File: src/rtl/esfa_pkg.sv
// Shared ESFA constants: field widths, metadata scope, evaluator opcodes
// and the sequencer state encoding.
package esfa_pkg;

  localparam int DATA_W   = 8;
  localparam int MAX_META = 7;

  localparam logic [2:0] OP_ENRANK = 3'd0;
  localparam logic [2:0] OP_DERANK = 3'd1;
  localparam logic [2:0] OP_MATCH  = 3'd2;
  localparam logic [2:0] OP_HANDLE = 3'd3;

  typedef logic [1:0] state_t;

  localparam state_t ST_IDLE = 2'd0;
  localparam state_t ST_SCAN = 2'd1;
  localparam state_t ST_DONE = 2'd2;

endpackage

File: src/rtl/esfa_rank_sequencer.sv
// Steps one shared ESFA evaluator across N_CELLS slots, one query at a
// time; returns the first matching cell over a valid/ready response port.
// Ports: req_* query in, eval_*/cell_* to evaluator, rsp_* result out.
module esfa_rank_sequencer #(
  parameter int N_CELLS  = 8,
  parameter int DATA_W   = esfa_pkg::DATA_W,
  parameter int MAX_META = esfa_pkg::MAX_META,
  parameter int IDX_W    = $clog2(N_CELLS)
) (
  input  logic              clk,
  input  logic              rst,
  input  logic              req_valid,
  output logic              req_ready,
  input  logic [2:0]        req_op,
  input  logic [DATA_W-1:0] req_metadata,
  input  logic              req_is_metadata,
  output logic [2:0]        eval_op,
  output logic [DATA_W-1:0] eval_metadata,
  output logic              eval_is_metadata,
  output logic [IDX_W-1:0]  cell_idx,
  output logic              cell_en,
  input  logic              eval_bool,
  input  logic [DATA_W-1:0] eval_value,
  input  logic [DATA_W-1:0] eval_context,
  output logic              rsp_valid,
  input  logic              rsp_ready,
  output logic              rsp_found,
  output logic [DATA_W-1:0] rsp_value,
  output logic [DATA_W-1:0] rsp_context,
  output logic [IDX_W-1:0]  rsp_idx
);

  import esfa_pkg::*;

  localparam logic [DATA_W-1:0] META_LIM =
    DATA_W'(MAX_META);
  localparam logic [IDX_W-1:0] LAST_IDX =
    IDX_W'(N_CELLS - 1);

  state_t state;
  logic   in_scope;
  logic   last_cell;

  assign in_scope  = req_is_metadata &&
                     (req_metadata <= META_LIM);
  assign last_cell = (cell_idx == LAST_IDX);

  assign req_ready = (state == ST_IDLE);
  assign cell_en   = (state == ST_SCAN);
  assign rsp_valid = (state == ST_DONE);

  always_ff @(posedge clk) begin
    if (rst) begin
      state            <= ST_IDLE;
      cell_idx         <= '0;
      eval_op          <= '0;
      eval_metadata    <= '0;
      eval_is_metadata <= 1'b0;
      rsp_found        <= 1'b0;
      rsp_value        <= '0;
      rsp_context      <= '0;
      rsp_idx          <= '0;
    end else begin
      unique case (state)
        ST_IDLE: begin
          if (req_valid) begin
            eval_op          <= req_op;
            eval_metadata    <= req_metadata;
            eval_is_metadata <= req_is_metadata;
            cell_idx         <= '0;
            if (in_scope) begin
              state <= ST_SCAN;
            end else begin
              // Out-of-scope query: answer "not found" without scanning.
              rsp_found   <= 1'b0;
              rsp_value   <= '0;
              rsp_context <= '0;
              rsp_idx     <= '0;
              state       <= ST_DONE;
            end
          end
        end
        ST_SCAN: begin
          if (eval_bool) begin
            rsp_found   <= 1'b1;
            rsp_value   <= eval_value;
            rsp_context <= eval_context;
            rsp_idx     <= cell_idx;
            state       <= ST_DONE;
          end else if (last_cell) begin
            // Index stays at the last slot: no wrap.
            rsp_found   <= 1'b0;
            rsp_value   <= '0;
            rsp_context <= '0;
            rsp_idx     <= '0;
            state       <= ST_DONE;
          end else begin
            cell_idx <= cell_idx + 1'b1;
          end
        end
        ST_DONE: begin
          if (rsp_ready) state <= ST_IDLE;
        end
        default: state <= ST_IDLE;
      endcase
    end
  end

endmodule

File: config.mk
export PLATFORM = ihp-sg13g2
export DESIGN_NAME = esfa_rank_sequencer
export DESIGN_NICKNAME = d
export VERILOG_FILES = /design/src/rtl/esfa_pkg.sv /design/src/rtl/esfa_rank_sequencer.sv
export SDC_FILE = /design/constraint.sdc
export NUM_CORES = 1
export LEC_CHECK = 0
export BUFFER_PORTS_ARGS = -buffer_cell sg13g2_buf_4
export CORE_ASPECT_RATIO = 0.7
export CORE_MARGIN = 24
export CORE_UTILIZATION = 45
export CTS_BUF_LIST = sg13g2_buf_2 sg13g2_buf_4 sg13g2_buf_8
export DETAILED_ROUTE_END_ITERATION = 6
export GPL_ROUTABILITY_DRIVEN = 0
export PLACE_DENSITY = 0.86
export SLEW_MARGIN = 20
export SYNTH_ARGS = -nofsm -noshare
export SYNTH_HDL_FRONTEND = slang
export SYNTH_SLANG_ARGS = --single-unit
File: constraint.sdc
create_clock -name clk -period 1.3 [get_ports clk]
set_input_delay 0.13 -clock clk [delete_from_list [all_inputs] [get_ports clk]]
set_output_delay 0.13 -clock clk [all_outputs]
set_load 0.02 [all_outputs]
==> flow_summary.ini, run 1 <==
[sta]
setup_tns_ps = 0
setup_viol_count_final = 0
tightest_slew_ps = 252
drv_fanout = 0
fmax_mhz = 841
fin_worst_skew_ps = 4.95
relSlewSlack_pct = 89.9
worst_slack_ps = 111
min_period_ps = 1190
slew_violations = 0
fin_crit_sh_pct = 91.5
rsz0062_at_grt = false
hold_viol_final = 0

[cts]
cts_root_buf = buf_4
numCtsBuffers = 9
path_clk_slew_ps = 40
tritoncts = built
clock_sinks = 37
clk_path_buf_depth = 2
clkLatencyLatePin_ps = 220
htree_num_levels = 3
postCtsSetupBuffers = 0
post_cts_resize_count = 0
cts_hold_buf = 0

[final_layout]
final_common_cell = buf_4
layout_common_cells = buf_4 (79), nand2_1 (62), dfrbpq_1 (37), tiehi (37), inv_1 (26)
layout-drive-gt1-share_pct = 25.8
fin_nets = 357
diodes = 0
n_fill_cell = 349
area_delta_synth_final_pct = 44.7

[grt]
grt_max_degree = 9
antenna_found_initial = 0
grt_pass1_wl_um = 11700
gr-usage-all-layers_pct = 6.04
grt_pass1_vias = 1811
grt-ovfl-total = 0

[min_path]
hold_class = in2reg
min_to = eval_metadata[0]
whs_path_depth = 3
hold_start = req_metadata[0]

[power]
worst_ir_drop_vdd_mv = 5.27
powerDensity_nw_per_um2 = 488
p_leak_nw = 165

[floorplanning]
num_rows = 18
well_tap_count = 0
initial_core_util_pct = 47.0
io_pins = 71
die_h_um = 119
die_w_um = 149
dieArea_um2 = 17800
coreArea_um2 = 6890

[synthesis]
ys_seq_area_share_pct = 56.0
ys_warn_count = 1
synth_area_um2 = 3240
ys_ff_latch = 37
synth.distinct_cells = 24
syn_inst = 200
syn_area_per_cell_um2 = 16.2

[drt]
route.vias.total = 1697
wl_per_cell_um = 23.4
routed_via_density = 5.22
drcViolationCount = 0
final_antenna_net_count = 0
wl_um = 7610
dr.pass1.iters = 4
drt_iter0_drc = 111

[worst_setup_path]
cp-start-kind = flop
cp_slowest_cell = buf_1
r2r_end = rsp_context[6]
reg2reg_from = cell_idx[2]
critical_path_class = reg2reg
worstRegToRegCells = 5
crit_fanout = 8
path_cells = nand3_1, and3_1, nor4_2, buf_1, a221oi_1
crit_required_ps = 1390
r2r_slack_ps = 110
cp.arrival_ps = 1280
slowest_delay_ps = 230
endpoint_kind = flop

[placement]
dp_hpwl_um = 6380
post-place-ws_ps = 131
numPortBuffers = 70

[run_status]
status = complete, no violations

[run]
max_cap_violations = 0
kinds of logic (layout without fill, tap and decap cells):
logic type | count (synthesis) | in the layout | synth area share (%)
simple gates | 87 | 87 | 21.9
buf+inv | 34 | 123 | 7.23
flops | 37 | 37 | 56.0
compound gates | 41 | 41 | 14.6
other cells | 1 | 37 | 0.224
power by group:
part,internal (mW),switching (mW)
clock,0.260,0.257
combinational,0.0925,0.0990
sequential,1.57,0.0101
total,1.92,0.366
critical path, delay by kind of cell (launching register included):
kind / cells / cell delay [ps]
AOI/OAI and AO/OA: 1 / 120
buffers and inverters: 1 / 230
DFF: 1 / 220
and+or+nand+nor: 3 / 470
cells in the mapped netlist, drive strengths merged:
library cell,n,area [um2]
o21ai,4,36.3
nor2,8,61.7
nor4,2,43.5
nor3,1,9.07
inv,23,125
a21oi,18,163
and2,3,27.2
tiehi,1,7.26
a21o,1,12.7
buf,11,109
or4,1,14.5
nand3,4,36.3
a221oi,18,261
dfrbpq,37,1810
nand3b,1,12.7
and3,1,12.7
nand2,62,450
nor2b,3,30.8
nand4,1,10.9
cell type report:
cell class / count / area (um2) / area share [%]
Timing Repair Buffer: 88 / 1150 / 24.5
Clock buffer: 9 / 131 / 2.79
Inverter: 23 / 125 / 2.67
Sequential cell: 37 / 1810 / 38.7
Clock inverter: 3 / 16.3 / 0.349
Multi-Input combinational cell: 128 / 1180 / 25.3
Tie cell: 37 / 269 / 5.73
worst max-delay path by stage:
stage                           start  depth (start not counted)              to  slack, ps
after global placement    cell_idx[2]                          5      rsp_idx[2]        160
after global routing      cell_idx[2]                          5    rsp_value[7]          4
after floorplan              state[0]                          6      rsp_idx[1]        240
final                     cell_idx[2]                          5  rsp_context[6]        110
after CTS                 cell_idx[2]                          5  rsp_context[6]        120
after detailed placement  cell_idx[2]                          5  rsp_context[6]        130
per-layer routing:
layer   vias up  routed length (um)  track usage, %
Metal1      915                   -               -
Metal2      761                4260            15.7
Metal3       21                3250            9.23
Metal4        0                  95               0
Metal5        -                   0               0
sequential cells by signal, indices dropped and copies added (netlist names):
| name | cells |
|---|---|
| eval_metadata | 8 |
| eval_is_metadata | 1 |
| rsp_found | 1 |
| rsp_idx | 3 |
| rsp_value | 8 |
| state | 2 |
| rsp_context | 8 |
| eval_op | 3 |
| cell_idx | 3 |
per-stage QoR:
stage	area, um2	util (%)	instances	hold WS [ps]	power [mW]
3_3_place_gp	4540	65.9	313	289	1.78
4_1_cts	4680	68.0	325	67.4	2.29
3_5_place_dp	4540	65.9	313	295	1.79
5_1_grt	4680	68.0	325	59.0	2.36
6_report	4680	68.0	325	75.1	2.29
2_1_floorplan	3500	-	236	217	1.67
(Power assumes the default switching activity.)
==> run 2, diff against run 1 <==
--- a/config.mk
+++ b/config.mk
@@ -8,11 +8,11 @@
 export BUFFER_PORTS_ARGS = -buffer_cell sg13g2_buf_4
 export CORE_ASPECT_RATIO = 0.7
 export CORE_MARGIN = 24
-export CORE_UTILIZATION = 45
+export CORE_UTILIZATION = 51
 export CTS_BUF_LIST = sg13g2_buf_2 sg13g2_buf_4 sg13g2_buf_8
 export DETAILED_ROUTE_END_ITERATION = 6
 export GPL_ROUTABILITY_DRIVEN = 0
-export PLACE_DENSITY = 0.86
+export PLACE_DENSITY = 0.94
 export SLEW_MARGIN = 20
 export SYNTH_ARGS = -nofsm -noshare
 export SYNTH_HDL_FRONTEND = slang
==> run 2 against run 1 <==
Via count up 4.3%. Critical path type unchanged. First-iteration DRC count up 14%. Die area down 7.6%. Clock power about the same. Critical path depth unchanged. Combinational power up 4%. Fmax up 0.30%.
==> flow_summary.ini, run 2 (synthesized netlist as in run 1, its figures left out) <==
[sta]
setup_viol_count_final = 0
slew_violations = 0
rsz0062_at_grt = false
drv_fanout = 0
fin_crit_sh_pct = 91.2
relSlewSlack_pct = 90.3
fin_worst_skew_ps = 5.72
min_period_ps = 1190
worst_slack_ps = 115
hold_viol_final = 0
tightest_slew_ps = 244
fmax_mhz = 844
setup_tns_ps = 0

[drt]
drcViolationCount = 0
drt_iter0_drc = 127
wl_per_cell_um = 25.5
wl_um = 8350
route.vias.total = 1770
dr.pass1.iters = 4
routed_via_density = 5.41
final_antenna_net_count = 0

[grt]
gr-usage-all-layers_pct = 7.38
grt-ovfl-total = 0
grt_pass1_wl_um = 13000
grt.busiest_layer = Metal2
metal3_usage_pct = 11.3
grt_pass1_vias = 1934
grt_max_degree = 9
antenna_found_initial = 0
gr-usage-metal4_pct = 0.376
grt_use_metal2_pct = 18.8

[worst_setup_path]
crit_buf_inv = 1
crit_fanout = 6
slowest_delay_ps = 230
endpoint_kind = flop
critical-path-top-delay-family = simple AND/OR/NAND/NOR gates
crit_required_ps = 1390
path_cells = nand3_1, and3_1, nor4_2, buf_1, a221oi_1
cp_slowest_cell = dfrbpq_1
critical_path_class = reg2reg
cp-start-kind = flop
cp.arrival_ps = 1270

[cts]
numCtsBuffers = 9
clkLatencyLatePin_ps = 230
htree_num_levels = 3
tritoncts = built
path_clk_slew_ps = 40
clk_path_buf_depth = 2
cts_root_buf = buf_4
clock_sinks = 37

[final_layout]
final_common_cell = buf_4
stdcell_count = 327
area_delta_synth_final_pct = 45.3
largestRegisters = eval_metadata: 8 flops, rsp_context: 8 flops, rsp_value: 8 flops
layout_common_cells = buf_4 (79), nand2_1 (62), dfrbpq_1 (37), tiehi (37), inv_1 (26)
final_area_um2 = 4700
layout-drive-gt1-share_pct = 26.6
diodes = 0
fin_nets = 359

[floorplanning]
die_h_um = 115
coreArea_um2 = 5750
well_tap_count = 0
io_pins = 71
dieArea_um2 = 16400
initial_core_util_pct = 56.3
die_w_um = 143
num_rows = 16

[power]
power.switching_uw = 375
p_leak_nw = 99.5
clkPwrFrac_pct = 22.6
internal_power_mw = 1.92
switching_share_pct = 16.3
worst_ir_drop_vdd_mv = 9.44
powerDensity_nw_per_um2 = 488
pwr-share-seq_pct = 68.7
combPwrFrac_pct = 8.7
p_total_mw = 2.30

[placement]
place_inst = 315
dp_hpwl_um = 6910
numPortBuffers = 70
post_dp_cell_area_um2 = 4550
post-place-ws_ps = 107

[run]
max_cap_violations = 0

[run_status]
status = complete, no violations

[min_path]
hold_class = in2reg
## run 2: timing repair
item | in CTS | in global routing
gates resized for setup | 0 | 2
setup endpoints to repair | 0 | 3
setup buffers | 0 | 0
hold buffers | 0 | 0
## run 2: worst paths after layout
path,startpoint,to,cells past startpoint,slack (ps)
worst max-delay path,cell_idx[2],rsp_value[3],5,110
worst min register to register,eval_metadata[2],eval_metadata[2],2,300
worst min-delay path,rst,rsp_context[1],2,70
worst max register to register,cell_idx[2],rsp_value[3],5,110
## run 2: power by group through the flow
| stage | Clock, mW | Combinational (mW) | Sequential, mW |
|---|---|---|---|
| after floorplan | 0 | 0.0666 | 1.61 |
| after global placement | 0 | 0.189 | 1.59 |
| final | 0.518 | 0.200 | 1.58 |
| after CTS | 0.529 | 0.197 | 1.58 |
| after global routing | 0.578 | 0.218 | 1.58 |
| after detailed placement | 0 | 0.195 | 1.60 |
## run 2: final cells by class
type | instances | area, um2
timing repair buffer | 90 | 1170
inverter | 23 | 125
fill | 228 | 1040
multi-input combinational | 128 | 1180
clock inverter | 3 | 16.3
clock buffer | 9 | 131
tie | 37 | 269
sequential | 37 | 1810
## run 2: metrics by stage
step	util [%]	hold WS [ps]
2_1_floorplan	-	217
3_3_place_gp	79.2	290
3_5_place_dp	79.2	294
4_1_cts	81.8	58.9
5_1_grt	81.8	52.8
6_report	81.8	66.6
## run 2: per-layer routing
layer   vias to the layer above  routed length, um
Metal4                        2                289
Metal2                      795               4510
Metal3                       59               3520
Metal5                        -                 32
Metal1                      914                  -
==> run 3, diff against run 2 <==
--- a/config.mk
+++ b/config.mk
@@ -8,11 +8,11 @@
 export BUFFER_PORTS_ARGS = -buffer_cell sg13g2_buf_4
 export CORE_ASPECT_RATIO = 0.7
 export CORE_MARGIN = 24
-export CORE_UTILIZATION = 51
+export CORE_UTILIZATION = 46
 export CTS_BUF_LIST = sg13g2_buf_2 sg13g2_buf_4 sg13g2_buf_8
 export DETAILED_ROUTE_END_ITERATION = 6
-export GPL_ROUTABILITY_DRIVEN = 0
-export PLACE_DENSITY = 0.94
+export GPL_ROUTABILITY_DRIVEN = 1
+export PLACE_DENSITY = 0.9
 export SLEW_MARGIN = 20
 export SYNTH_ARGS = -nofsm -noshare
 export SYNTH_HDL_FRONTEND = slang
==> constraint.sdc (replaced) <==
create_clock -name clk -period 1 [get_ports clk]
set_input_delay 0.1 -clock clk [delete_from_list [all_inputs] [get_ports clk]]
set_output_delay 0.1 -clock clk [all_outputs]
set_load 0.02 [all_outputs]
==> run 3 against run 2 <==
The flow now finishes with violations (setup timing). Sequential share of layout area shrank 1.4 points. Total power grew 34%. Clock power grew 44%. Critical path depth is the same. Fmax grew 10%. Critical path type unchanged.
==> flow_summary.ini, run 3 (synthesized netlist as in run 1, its figures left out) <==
[sta]
tightest_slew_ps = 241
setup_viol_count_final = 22
worst_slack_ps = -77.2
slew_violations = 0
rsz0062_at_grt = true
min_period_ps = 1080
fin_crit_sh_pct = 108
hold_viol_final = 0
relSlewSlack_pct = 90.4
drv_fanout = 0
fmax_mhz = 928
fin_worst_skew_ps = 10.5

[drt]
drt_iter0_drc = 184
routed_via_density = 5.57
wl_metal2_um = 4820
topRoutingLayerUsed = Metal5
drcViolationCount = 0
dr_wl_metal3_um = 3500
final_antenna_net_count = 0
wl_um = 8850
wl_per_cell_um = 26.0
route.vias.total = 1893
wl_metal4_um = 520
dr.pass1.iters = 4

[power]
power.switching_uw = 507
combPwrFrac_pct = 9.1
powerDensity_nw_per_um2 = 628
internal_power_mw = 2.57
p_total_mw = 3.08
switching_share_pct = 16.5
worst_ir_drop_vdd_mv = 8.86
p_leak_nw = 134
clkPwrFrac_pct = 24.3
pwr-share-seq_pct = 66.7

[final_layout]
diodes = 0
stdcell_count = 340
final_common_cell = buf_4
fin_nets = 369
layout_common_cells = buf_4 (84), nand2_1 (61), tiehi (37)
multiInputGateArea_um2 = 1200
n_fill_cell = 268
regArea_um2 = 1820
area_delta_synth_final_pct = 51.3
layout-drive-gt1-share_pct = 30.6
largestRegisters = eval_metadata: 8 flops, rsp_context: 8 flops, rsp_value: 8 flops
final_area_um2 = 4900

[floorplanning]
initial_core_util_pct = 50.5
die_h_um = 118
coreArea_um2 = 6420
well_tap_count = 0
dieArea_um2 = 17500
num_rows = 17
die_w_um = 148
io_pins = 71

[grt]
antenna_found_initial = 0
grt_pass1_wl_um = 13100
grt_max_degree = 9
grt_pass1_vias = 1846
grt-ovfl-total = 0
gr-usage-all-layers_pct = 6.84

[worst_setup_path]
cp.arrival_ps = 1170
cp-start-kind = flop
crit_fanout = 8
critical_path_class = reg2reg
reg2reg_from = cell_idx[0]
crit_required_ps = 1090
critPathLaunch = cell_idx[0]
endpoint_kind = flop

[placement]
place_inst = 321
numPortBuffers = 70
dp_hpwl_um = 6930
gp_congestion = 0.526
post_dp_cell_area_um2 = 4670

[cts]
clkLatencyLatePin_ps = 230
cts_hold_buf = 0
cts_root_buf = buf_4
clock_sinks = 37
tritoncts = built
clk_path_buf_depth = 2
path_clk_slew_ps = 40
numCtsBuffers = 9
htree_num_levels = 3

[min_path]
hold_class = in2reg
hold_start = rst

[run_status]
violations = setup timing
status = finished, violations left

[run]
max_cap_violations = 0
-- run 3: path summary, 6_finish.rpt --
kind                                      to  slack [ps]  cells past startpoint
worst min register to register  rsp_value[7]         310                      2
worst max-delay path            rsp_value[1]         -80                      5
worst max register to register  rsp_value[1]         -80                      5
worst min-delay path            rsp_value[7]          40                      2
-- run 3: stage by stage --
stage | utilization [%] | worst slack (ps) | setup TNS, ps | hold WS, ps
5_1_grt | 76.3 | -152 | -2350 | 31.7
6_report | 76.3 | -77.2 | -973 | 44.6
3_5_place_dp | 72.8 | -67.6 | -475 | 274
2_1_floorplan | - | 3.79 | 0 | 187
3_3_place_gp | 72.8 | 5.33 | 0 | 270
4_1_cts | 75.9 | -30.1 | -193 | 40.3
-- run 3: timing repair --
action | CTS | global route
setup buffers | 3 | 1
gates resized for setup | 1 | 6
setup endpoints to repair | 19 | 23
pin swaps | 4 | 2
-- run 3: final cells by class --
type / count / share of cell area, %
Timing Repair Buffer: 100 / 26.7
Sequential cell: 37 / 37.1
Clock inverter: 3 / 0.333
Clock buffer: 12 / 3.22
Multi-Input combinational cell: 128 / 24.6
Tie cell: 37 / 5.48
Inverter: 23 / 2.56
-- run 3: power by group through the flow --
stage / sequential, mW / clock (mW) / combinational [mW]
2_1_floorplan: 2.09 / 0 / 0.0868
3_5_place_dp: 2.08 / 0 / 0.269
6_report: 2.05 / 0.746 / 0.279
4_1_cts: 2.05 / 0.760 / 0.272
5_1_grt: 2.05 / 0.822 / 0.302
3_3_place_gp: 2.07 / 0 / 0.262
-- run 3: metal layers --
layer / vias to the layer above / global-route usage [%]
Metal2: 859 / 18.5
Metal3: 93 / 9.67
Metal4: 2 / 0.209
Metal1: 939 / -
Metal5: - / 0
-- run 3: critical path, cell delays in order (launching register included) --
cell	delay (ps)
dfrbpq_1	180
nand3_1	120
and3_1	130
nor4_2	230
buf_4	190
a221oi_1	90
